$ cat src/rtl/cpu_mem_bridge_pkg.sv
`default_nettype none
// ============================================================================
//  Module      : cpu_mem_bridge_pkg
//  Description : Shared types and helpers for the CPU-side memory bridge.
//                - bridgeState_t : request FSM states (IDLE / WAIT / RSP)
//                - timeoutData() : all-ones word of a given width, returned
//                                  as read data when a request times out
//  Revision    : 1.0 - initial release
// ============================================================================
package cpu_mem_bridge_pkg;

  // Request FSM states. IDLE accepts a command, WAIT holds the level request
  // to the controller, RSP presents the response to the host.
  typedef enum logic [1:0] {
    IDLE = 2'd0,
    WAIT = 2'd1,
    RSP  = 2'd2
  } bridgeState_t;

  // Widest data word timeoutData() can describe.
  localparam int MAX_DATA_WIDTH = 64;

  // All-ones pattern in the low 'width' bits; callers truncate to their own
  // data width. Built bit by bit so it stays valid for width == MAX_DATA_WIDTH.
  function automatic logic [MAX_DATA_WIDTH-1:0] timeoutData(input int width);
    logic [MAX_DATA_WIDTH-1:0] mask;
    mask = '0;
    for (int i = 0; i < MAX_DATA_WIDTH; i++) begin
      if (i < width) begin
        mask[i] = 1'b1;
      end
    end
    return mask;
  endfunction

endpackage : cpu_mem_bridge_pkg
`default_nettype wire

$ cat src/rtl/cpu_mem_bridge.sv
`default_nettype none
// ============================================================================
//  Module      : cpu_mem_bridge
//  Description : Host valid/ready command/response channel to the level-held,
//                edge-detected cpuMemReq port of the single-port memory
//                controller. One outstanding command. All request fields are
//                held stable from the cycle after acceptance until cpuMemAck.
//                A saturating timer bounds the wait for an ack.
//
//  Ports
//    clockCore, resetCore            : clock, async active-high reset
//    hostCmdValid/Ready/Rd/Addr/WrData : host command channel
//    hostRspValid/Ready/RdData/Err   : host response channel
//                                      (RdData = 0 for writes, all-ones and
//                                      Err = 1 on timeout)
//    cpuMemReq/Rd/Addr/WrData        : request to controller (registered)
//    cpuMemAck, cpuMemRdData         : ack pulse and read data from controller
//    strayAck                        : sticky, ack seen while not waiting
//    busy                            : bridge not in IDLE
//
//  Revision    : 1.0 - initial release
// ============================================================================
module cpu_mem_bridge
  import cpu_mem_bridge_pkg::*;
#(
  parameter int ADDR_WIDTH     = 8,
  parameter int DATA_WIDTH     = 16,
  parameter int TIMEOUT_CYCLES = 64
) (
  input  logic                  clockCore,
  input  logic                  resetCore,

  input  logic                  hostCmdValid,
  output logic                  hostCmdReady,
  input  logic                  hostCmdRd,
  input  logic [ADDR_WIDTH-1:0] hostCmdAddr,
  input  logic [DATA_WIDTH-1:0] hostCmdWrData,

  output logic                  hostRspValid,
  input  logic                  hostRspReady,
  output logic [DATA_WIDTH-1:0] hostRspRdData,
  output logic                  hostRspErr,

  output logic                  cpuMemReq,
  output logic                  cpuMemRd,
  output logic [ADDR_WIDTH-1:0] cpuMemAddr,
  output logic [DATA_WIDTH-1:0] cpuMemWrData,
  input  logic                  cpuMemAck,
  input  logic [DATA_WIDTH-1:0] cpuMemRdData,

  output logic                  strayAck,
  output logic                  busy
);

  localparam int                    TIMER_WIDTH  = $clog2(TIMEOUT_CYCLES);
  localparam logic [TIMER_WIDTH-1:0] TIMER_LAST  = TIMER_WIDTH'(TIMEOUT_CYCLES - 1);
  localparam logic [DATA_WIDTH-1:0]  TIMEOUT_DATA = DATA_WIDTH'(timeoutData(DATA_WIDTH));

  bridgeState_t           r_state;
  bridgeState_t           w_stateNext;
  logic [TIMER_WIDTH-1:0] r_timer;

  logic w_accept;     // command handshake completes this cycle
  logic w_ackTaken;   // ack consumed in WAIT
  logic w_timedOut;   // WAIT expired without ack

  // The only combinational output: ready is a pure decode of the state.
  assign hostCmdReady = (r_state == IDLE);

  // --------------------------------------------------------------------------
  // FSM state register
  // --------------------------------------------------------------------------
  always_ff @(posedge clockCore or posedge resetCore) begin
    if (resetCore) begin
      r_state <= IDLE;
    end else begin
      r_state <= w_stateNext;
    end
  end

  // --------------------------------------------------------------------------
  // FSM next state and datapath strobes
  // --------------------------------------------------------------------------
  always_comb begin
    w_stateNext = r_state;
    w_accept    = 1'b0;
    w_ackTaken  = 1'b0;
    w_timedOut  = 1'b0;
    case (r_state)
      IDLE: begin
        if (hostCmdValid) begin
          w_accept    = 1'b1;
          w_stateNext = WAIT;
        end
      end
      WAIT: begin
        // Ack is checked first so an ack landing on the last timer cycle
        // still completes the access normally.
        if (cpuMemAck) begin
          w_ackTaken  = 1'b1;
          w_stateNext = RSP;
        end else if (r_timer == TIMER_LAST) begin
          w_timedOut  = 1'b1;
          w_stateNext = RSP;
        end
      end
      RSP: begin
        if (hostRspReady) begin
          w_stateNext = IDLE;
        end
      end
      default: begin
        w_stateNext = IDLE;
      end
    endcase
  end

  // --------------------------------------------------------------------------
  // Controller request fields. Loaded only on acceptance, so they cannot move
  // while WAIT holds cpuMemReq high (the controller samples rd/addr a cycle
  // late and uses wrData combinationally at grant).
  // --------------------------------------------------------------------------
  always_ff @(posedge clockCore or posedge resetCore) begin
    if (resetCore) begin
      cpuMemReq    <= 1'b0;
      cpuMemRd     <= 1'b0;
      cpuMemAddr   <= '0;
      cpuMemWrData <= '0;
    end else begin
      cpuMemReq <= (w_stateNext == WAIT);
      if (w_accept) begin
        cpuMemRd     <= hostCmdRd;
        cpuMemAddr   <= hostCmdAddr;
        cpuMemWrData <= hostCmdWrData;
      end
    end
  end

  // --------------------------------------------------------------------------
  // Wait timer: cleared on acceptance, counts WAIT cycles, saturates at the
  // timeout value so it never wraps.
  // --------------------------------------------------------------------------
  always_ff @(posedge clockCore or posedge resetCore) begin
    if (resetCore) begin
      r_timer <= '0;
    end else if (w_accept) begin
      r_timer <= '0;
    end else if ((r_state == WAIT) && (r_timer != TIMER_LAST)) begin
      r_timer <= r_timer + 1'b1;
    end
  end

  // --------------------------------------------------------------------------
  // Response channel. Fields are written only when leaving WAIT, so they stay
  // stable for the whole RSP phase regardless of hostRspReady.
  // --------------------------------------------------------------------------
  always_ff @(posedge clockCore or posedge resetCore) begin
    if (resetCore) begin
      hostRspValid  <= 1'b0;
      hostRspRdData <= '0;
      hostRspErr    <= 1'b0;
    end else begin
      hostRspValid <= (w_stateNext == RSP);
      if (w_ackTaken) begin
        hostRspRdData <= cpuMemRd ? cpuMemRdData : '0;
        hostRspErr    <= 1'b0;
      end else if (w_timedOut) begin
        hostRspRdData <= TIMEOUT_DATA;
        hostRspErr    <= 1'b1;
      end
    end
  end

  // --------------------------------------------------------------------------
  // Status. An ack outside WAIT (typically a late ack after a timeout) carries
  // no usable data; it is only flagged.
  // --------------------------------------------------------------------------
  always_ff @(posedge clockCore or posedge resetCore) begin
    if (resetCore) begin
      busy     <= 1'b0;
      strayAck <= 1'b0;
    end else begin
      busy <= (w_stateNext != IDLE);
      if (cpuMemAck && (r_state != WAIT)) begin
        strayAck <= 1'b1;
      end
    end
  end

endmodule : cpu_mem_bridge
`default_nettype wire

$ cat config.mk
export PLATFORM = asap7
export DESIGN_NAME = cpu_mem_bridge
export DESIGN_NICKNAME = d
export VERILOG_FILES = /design/src/rtl/cpu_mem_bridge_pkg.sv /design/src/rtl/cpu_mem_bridge.sv
export SDC_FILE = /design/constraint.sdc
export NUM_CORES = 1
export LEC_CHECK = 0
export BUFFER_PORTS_ARGS = -buffer_cell BUFx2_ASAP7_75t_R
export CORE_UTILIZATION = 47
export CORNER = TC
export CTS_CLUSTER_DIAMETER = 50
export DETAILED_ROUTE_END_ITERATION = 10
export PLACE_DENSITY = 0.78
export SETUP_SLACK_MARGIN = 40.0
export SLEW_MARGIN = 25
export SYNTH_ARGS = -nofsm -noshare
export SYNTH_HDL_FRONTEND = slang
export SYNTH_SLANG_ARGS = --single-unit
$ cat constraint.sdc
# times in ps, capacitances in fF
create_clock -name clockCore -period 230 [get_ports clockCore]
set_clock_uncertainty 20 [all_clocks]
set_input_delay 0 -clock clockCore [delete_from_list [all_inputs] [get_ports clockCore]]
set_output_delay 0 -clock clockCore [all_outputs]
set_load 5 [all_outputs]
==> impl_metrics.yaml, run 1 <==
final_layout:
  antenna_cells: 0
  syn2layout_area_growth_pct: 88.6
  nets: 666
  final_cells: 685
  final_util_pct: 90.0
  drive_above_1_share_pct: 66.3
sta:
  slew_headroom_pct: 70.6
  setup_violations: 28
  fin_crit_ps: 244
  worst_slack_ps: -13.7
  fmaxAchievable_ghz: 4.10
  slew_violations: 0
  worst_slew_pin_slew_ps: 94.1
  hold_viol_final: 0
  hold-worst-slack_ps: 0.945
  fin_crit_sh_pct: 106
  setup_tns_ps: -256
  rsz0062_at_grt: "yes"
pwr:
  leakagePower_nw: 56.5
  p_clk_share_pct: 7.2
  internal_power_mw: 1.07
  seqPwrFrac_pct: 27.2
  p_comb_share_pct: 65.6
  p_switching_uw: 738
  power_density_mw_per_mm2: 26800
  peakVddDrop_v: 0.00738
  switching_share_pct: 40.7
placed_design:
  dp.cells: 454
  io_buffers: 92
  gp_congestion: 0.507
  dp_slack_ps: -9.36
  hpwl_um: 544
setup_path:
  path_buf_inv: 3
  crit_fanout: 17
  cp.depth: 6
  end_kind: "register"
  crit_chain: "BUFx3 -> INVx4 -> AND2x4 -> OAI21x1 -> BUFx10 -> AOI22x1"
  max_stage_delay_ps: 74
  critPathKind: "register to register"
  r2r.worst_path.cells: 6
  slowest_stage: "DFFASRHQNx1"
  cp-start-kind: "register"
  cp.required_ps: 247
  critical_path.top_delay_family: "flip-flops"
  cp_data_arrival_time_ps: 261
route:
  vias: 3845
  drc_errors: 0
  drtAntennaViolNets: 0
  vias_per_cell: 5.61
  drt-total-wl_um: 1150
  drt-wirelength-per-cell_um: 1.68
  drt-pass1-iter-count: 4
  drtIter0Drc: 36
outcome:
  status: "complete, but fails checks"
  violations: "negative setup slack"
clock_network:
  cts-root-buf: "BUFx2"
  clock_latency_ps: 58
  cts_made_buffers: 5
  h-tree-depth: 2
  cts_tree: "done"
  clockBufferDepth: 2
  cts.sinks: 52
  clk_pin_slew_ps: 51
synth:
  synth_seq_area_share_pct: 55.0
  synth_commonest_cells: "52 x DFFASRHQNx1, 48 x INVx1, 27 x OA21x2"
  synth_cell_types: 30
  yosysTopAreaCell: "DFFASRHQNx1"
  netlist.area_leader.share_pct: 55.0
  ys_ff_latch: 52
  yosys_warnings: 1
  synth_async_sr_flop_share_pct: 100
  syn_inst: 235
  avgSynthCellArea_um2: 0.153
  syn_area_um2: 35.9
  yosys-top-cells-area: "DFFASRHQNx1 55%, OA21x2 7.7%, AOI22x1 6.5%"
  synthFlopType: "DFFASRHQNx1"
  synth_most_common_cell: "DFFASRHQNx1"
global_route:
  grt_overflow: 0
  grt_use_total_pct: 9.54
  grt_pass1_wl_um: 1410
  grt_pass1_vias: 3226
  grt_max_degree: 31
hold_path:
  whs_path_depth: 7
  hold_class: "input pin to register"
die:
  die_w_um: 10.7
  initial_core_util_pct: 47.7
  rows: 32
  io_pins: 93
  die_h_um: 10.7
  core_area_um2: 75.1
  fp.dieArea_um2: 115
flow_run:
  cap_viol_max_count: 0
[metrics by stage]
stage	power, mW	area [um2]
CTS	1.63	59.2
finish	1.81	67.6
floorplan	1.14	38.8
detailed placement	1.34	47.9
global route	1.86	67.6
global placement	1.33	47.9
[worst register-to-register path, stage delays in order (launching register included)]
cell	delay, ps
DFFASRHQNx1	74
BUFx3	30
INVx4	12
AND2x4	20
OAI21x1	11
BUFx10	29
AOI22x1	27
[cells by family after synthesis]
| group | after synthesis | share of synthesized area [%] |
|---|---|---|
| buffers and inverters | 61 | 9.60 |
| and+or+nand+nor | 65 | 16.8 |
| other | 1 | 0.122 |
| AOI/OAI and AO/OA | 55 | 18.0 |
| xor gates and xnor gates | 1 | 0.447 |
| DFF | 52 | 55.0 |
[area by class of cell]
type	instances	area, um2
Timing Repair Buffer	338	28.0
Sequential cell	52	19.7
Multi-Input combinational cell	121	12.7
Fill cell	237	7.49
Inverter	50	2.35
Tie cell	52	2.27
Tap cell	64	1.87
Clock buffer	6	0.569
Clock inverter	2	0.160
[routing by layer]
layer	vias up	GRT usage (%)	routed length, um
M1	1449	-	-
M2	2019	18.5	329
M3	325	21.5	653
M4	52	4.02	130
M5	0	2.39	40
M6	0	0	0
M7	-	0	0
[registers in the layout, summed over array words and instances (netlist names)]
register,cells
busy,1
cpuMemAddr,8
cpuMemRd,1
cpuMemWrData,16
hostRspErr,1
hostRspRdData,16
hostRspValid,1
r_state,1
r_timer,6
strayAck,1
[what timing repair did]
item / CTS / global route
setup endpoints to repair: 77 / 98
gates cloned: 2 / 3
hold buffers: 102 / 76
gates resized for setup: 35 / 39
setup buffers: 21 / 19
hold endpoints to repair: 104 / 41
pin swaps: 5 / 2
[layout by cell type (no fill, tap or decap), types with 4 or more instances in the layout]
cell type and count:
OR3x1 5, BUFx6f 10, AOI21x1 4, BUFx3 95
NAND2x1 21, INVx1 45, AOI22x1 16, BUFx2 229
DFFASRHQNx1 52, TIEHIx1 52, BUFx12f 5, OA21x2 27
OR2x2 26
[worst paths after layout]
check	start	to	slack, ps
max reg2reg	r_state[0]	hostRspRdData[7]	-14
min	cpuMemRdData[0]	hostRspRdData[0]	0.9
min reg2reg	strayAck	strayAck	46
max in group asynchronous	resetCore	hostRspRdData[8]	130
min in group asynchronous	resetCore	cpuMemWrData[10]	11
max	r_state[0]	hostRspRdData[7]	-14
[power groups by stage]
stage | Combinational [mW] | Clock, mW | Sequential [mW]
2_1_floorplan | 0.634 | 0 | 0.506
3_3_place_gp | 0.823 | 0 | 0.506
3_5_place_dp | 0.828 | 0 | 0.510
4_1_cts | 1.01 | 0.131 | 0.488
5_1_grt | 1.23 | 0.136 | 0.498
6_report | 1.19 | 0.131 | 0.493
No activity file was read; power rests on OpenSTA's default activity.
==> run 2, diff against run 1 <==
--- a/config.mk
+++ b/config.mk
@@ -6,11 +6,11 @@
 export NUM_CORES = 1
 export LEC_CHECK = 0
 export BUFFER_PORTS_ARGS = -buffer_cell BUFx2_ASAP7_75t_R
-export CORE_UTILIZATION = 47
+export CORE_UTILIZATION = 52
 export CORNER = TC
 export CTS_CLUSTER_DIAMETER = 50
 export DETAILED_ROUTE_END_ITERATION = 10
-export PLACE_DENSITY = 0.78
+export PLACE_DENSITY = 0.82
 export SETUP_SLACK_MARGIN = 40.0
 export SLEW_MARGIN = 25
 export SYNTH_ARGS = -nofsm -noshare
==> constraint.sdc (replaced) <==
# times in ps, capacitances in fF
create_clock -name clockCore -period 267 [get_ports clockCore]
set_clock_uncertainty 20 [all_clocks]
set_input_delay 0 -clock clockCore [delete_from_list [all_inputs] [get_ports clockCore]]
set_output_delay 0 -clock clockCore [all_outputs]
set_load 5 [all_outputs]
==> impl_metrics.yaml, run 2 (same netlist as run 1, synthesis figures left out) <==
final_layout:
  nets: 630
  final_cells: 644
  final_cell_mix: "268 x BUFx2, 52 x DFFASRHQNx1, 52 x TIEHIx1, 47 x INVx1, 27 x OA21x2"
  top_regs: "cpuMemWrData x16, hostRspRdData x16, cpuMemAddr x8"
  drive_above_1_share_pct: 64.6
  final_util_pct: 94.6
  layout_commonest_cell: "BUFx2"
  antenna_cells: 0
  syn2layout_area_growth_pct: 76.5
  final_area_um2: 63.3
placed_design:
  io_buffers: 92
  gp_congestion: 0.527
  dpl-instance-area_um2: 46.6
  hpwl_um: 555
  dp.cells: 439
route:
  drt-wirelength-per-cell_um: 2.16
  drt-pass1-iter-count: 4
  drtIter0Drc: 56
  vias: 4004
  drtAntennaViolNets: 0
  drc_errors: 0
  drt-total-wl_um: 1390
  vias_per_cell: 6.22
setup_path:
  cp_data_arrival_time_ps: 289
  critical_path.top_delay_family: "simple AND/OR/NAND/NOR gates"
  path_buf_inv: 1
  end_kind: "register"
  crit_fanout: 3
  cp.required_ps: 292
  cp-start-kind: "register"
  max_stage_delay_ps: 77
  crit_chain: "OR3x1 -> BUFx3 -> OR4x2 -> AOI21x1 -> AO21x1"
  slowest_stage: "DFFASRHQNx1"
  critPathKind: "register to register"
sta:
  worst_slew_pin_slew_ps: 101
  fin_crit_sh_pct: 98.9
  rsz0062_at_grt: "yes"
  hold_viol_final: 0
  slew_headroom_pct: 68.4
  setup_tns_ps: 0
  setup_violations: 0
  slew_violations: 0
  fmaxAchievable_ghz: 3.79
  fin_crit_ps: 264
clock_network:
  h-tree-depth: 2
  cts-root-buf: "BUFx2"
  cts_tree: "done"
  cts.sinks: 52
  clk_pin_slew_ps: 48
  clockBufferDepth: 2
  cts_made_buffers: 5
  clock_latency_ps: 60
die:
  die_h_um: 10.3
  die_w_um: 10.3
  io_pins: 93
  rows: 30
  fp.dieArea_um2: 106
  initial_core_util_pct: 53.6
  core_area_um2: 66.9
pwr:
  leakagePower_nw: 50.3
  peakVddDrop_v: 0.00561
  power_density_mw_per_mm2: 22400
global_route:
  grt_pass1_vias: 3282
  grt_use_total_pct: 11.5
  grt_overflow: 0
  grt_pass1_wl_um: 1590
  grt_max_degree: 31
flow_run:
  cap_viol_max_count: 0
hold_path:
  hold_class: "input pin to register"
outcome:
  status: "completed"
run 2: changes by cell type in the layout (fill, tap and decap cells not counted), sizes merged:
| cell | change |
|---|---|
| BUF | -37 |
run 2: tightest hold or removal path: stages:
cell	delay (ps)
BUFx2	13
BUFx2	16
BUFx2	23
OA21x2	25
AOI21x1	9
AO21x1	17
run 2: power by group:
part | switching (mW) | internal [mW] | total [mW] | leakage, nW
logic | 0.503 | 0.383 | 0.886 | 40.4
clock network | 0.0747 | 0.0226 | 0.0973 | 0.495
registers | 0.0607 | 0.375 | 0.436 | 9.43
run 2: cell type report:
| class | instances | area (um2) |
|---|---|---|
| Multi-Input combinational cell | 121 | 13.0 |
| Clock buffer | 5 | 0.365 |
| Tie cell | 52 | 2.27 |
| Tap cell | 60 | 1.75 |
| Clock inverter | 2 | 0.146 |
| Sequential cell | 52 | 19.7 |
| Inverter | 50 | 2.29 |
| Fill cell | 153 | 3.65 |
| Timing Repair Buffer | 302 | 23.7 |
run 2: final timing paths:
check                                    endpoint  slack [ps]  cells past startpoint               from
max in group asynchronous         cpuMemWrData[4]         167                      7          resetCore
worst min-delay path                   r_timer[0]           1                      6       hostCmdValid
worst min register to register  hostRspRdData[11]          37                      1  hostRspRdData[11]
worst max register to register         r_timer[0]           3                      5         r_timer[3]
worst max-delay path                   r_timer[0]           3                      5         r_timer[3]
min in group asynchronous       hostRspRdData[10]          10                      7          resetCore
run 2: layer usage:
layer,wire (um),track usage (%),up-vias
M7,0,0,-
M6,0,0,0
M5,71,3.82,0
M4,186,2.99,73
M3,774,25.6,498
M2,361,23.4,2058
M1,-,-,1375
run 2: per-stage QoR:
step	power (mW)	hold slack (ps)	worst slack, ps
global placement	1.12	5.15	17.3
detailed placement	1.12	5.43	15.9
finish	1.42	1.38	2.86
floorplan	0.974	-13.6	5.42
global route	1.44	0.253	1.81
CTS	1.34	-48.2	23.3
run 2: timing repair:
action,CTS,global route
pin swaps,16,5
gates resized for setup,25,7
setup buffers,19,1
setup endpoints to repair,54,54
cloned,3,0
hold endpoints to repair,104,42
hold buffers,102,73
==> run 3, diff against run 2 <==
--- a/config.mk
+++ b/config.mk
@@ -10,7 +10,7 @@
 export CORNER = TC
 export CTS_CLUSTER_DIAMETER = 50
 export DETAILED_ROUTE_END_ITERATION = 10
-export PLACE_DENSITY = 0.82
+export PLACE_DENSITY = 0.79
 export SETUP_SLACK_MARGIN = 40.0
 export SLEW_MARGIN = 25
 export SYNTH_ARGS = -nofsm -noshare
==> impl_metrics.yaml, run 3 (same netlist as run 1, synthesis figures left out) <==
final_layout:
  layout_commonest_cell: "BUFx2"
  drive_above_1_share_pct: 64.3
  antenna_cells: 0
  nets: 622
  final_cell_mix: "259 x BUFx2, 52 x DFFASRHQNx1, 52 x TIEHIx1, 45 x INVx1, 27 x OA21x2"
  final_area_um2: 63.1
  top_regs: "cpuMemWrData x16, hostRspRdData x16, cpuMemAddr x8"
  syn2layout_area_growth_pct: 75.9
hold_path:
  hold_class: "input pin to register"
global_route:
  grt_pass1_vias: 3086
  grt_pass1_wl_um: 1430
  grt_max_degree: 53
  grt_overflow: 0
  grt_use_total_pct: 10.2
sta:
  fmaxAchievable_ghz: 3.84
  slew_headroom_pct: 51.7
  worst_slew_pin_slew_ps: 154
  hold_viol_final: 3
  hold-worst-slack_ps: -0.506
  setup_tns_ps: 0
  slew_violations: 0
  fin_crit_ps: 261
  fin_crit_sh_pct: 97.6
  rsz0062_at_grt: "yes"
  setup_violations: 0
route:
  drtAntennaViolNets: 0
  drc_errors: 0
  vias_per_cell: 6.02
  vias: 3832
  drt-total-wl_um: 1250
  drt-pass1-iter-count: 4
  drtIter0Drc: 84
  drt-wirelength-per-cell_um: 1.97
clock_network:
  clk_pin_slew_ps: 48
  cts_made_buffers: 5
  cts.sinks: 52
  clockBufferDepth: 2
  clock_latency_ps: 60
  cts-root-buf: "BUFx2"
  cts_tree: "done"
  h-tree-depth: 2
placed_design:
  hpwl_um: 534
  gp_congestion: 0.515
  dpl-instance-area_um2: 46.4
  io_buffers: 92
pwr:
  p_switching_uw: 633
  p_clk_share_pct: 7.7
  peakVddDrop_v: 0.00730
  p_comb_share_pct: 62.2
  switching_share_pct: 43.8
  internal_power_uw: 812
  power_density_mw_per_mm2: 22900
  leakagePower_nw: 50.3
  seqPwrFrac_pct: 30.1
die:
  die_h_um: 10.3
  initial_core_util_pct: 53.6
  die_w_um: 10.3
  core_area_um2: 66.9
  io_pins: 93
  rows: 30
  fp.dieArea_um2: 106
outcome:
  violations: "negative hold slack"
  status: "complete, but fails checks"
setup_path:
  crit_fanout: 14
  cp.required_ps: 286
  end_kind: "register"
  critPathKind: "register to register"
  cp-start-kind: "register"
  cp_data_arrival_time_ps: 280
flow_run:
  cap_viol_max_count: 0
==> run 3: repair_timing <==
action	CTS	global route
endpoints found under the hold margin	104	97
pin swaps	12	9
gates cloned	1	6
hold buffers	102	63
gates resized for setup	18	30
endpoints found under the setup margin	54	55
setup buffers	9	10
==> run 3: metal layers <==
metal	up-vias	wire length [um]	track usage [%]
M5	0	70	4.17
M7	-	0	0
M2	2014	345	20.6
M3	382	684	22.3
M4	76	152	2.88
M1	1360	-	-
M6	0	0	0
==> run 3: final timing paths <==
kind	from	endpoint	slack (ps)	cells after the start
setup reg to reg	hostRspValid	r_timer[4]	6	6
max in group asynchronous	resetCore	cpuMemWrData[7]	173	6
setup / recovery	hostRspValid	r_timer[4]	6	6
min in group asynchronous	resetCore	hostRspRdData[4]	11	6
hold reg to reg	hostRspRdData[6]	hostRspRdData[6]	37	1
hold / removal	cpuMemRdData[0]	hostRspRdData[0]	-0.5	7
==> run 3: worst max-delay path: stages, from the launching register on <==
cell,delay [ps]
DFFASRHQNx1,78
BUFx3,31
NAND3x2,19
BUFx6f,27
INVx5,15
AO21x1,29
OAI22x1,15
==> run 3: final cells by class <==
type / count / area (um2)
Fill cell: 146 / 3.85
Timing Repair inverter: 1 / 0.0729
Multi-Input combinational cell: 121 / 12.9
Inverter: 50 / 2.33
Tie cell: 52 / 2.27
Sequential cell: 52 / 19.7
Clock buffer: 7 / 0.612
Clock inverter: 1 / 0.0875
Tap cell: 60 / 1.75
Timing Repair Buffer: 293 / 23.3
==> run 3: through the flow <==
step,util [%],power [mW],setup WS (ps),instances
global placement,69.3,1.11,13.6,438
CTS,83.9,1.31,20.6,558
detailed placement,69.3,1.12,10.9,438
finish,94.2,1.44,6.37,637
floorplan,-,0.974,5.42,286
global route,94.2,1.48,3.07,637
==> run 3: power groups by stage <==
| stage | registers (mW) | logic, mW | clock network, mW |
|---|---|---|---|
| after floorplan | 0.436 | 0.538 | 0 |
| after global placement | 0.438 | 0.673 | 0 |
| after detailed placement | 0.440 | 0.679 | 0 |
| after CTS | 0.429 | 0.771 | 0.110 |
| after global routing | 0.439 | 0.923 | 0.116 |
| final | 0.434 | 0.899 | 0.111 |
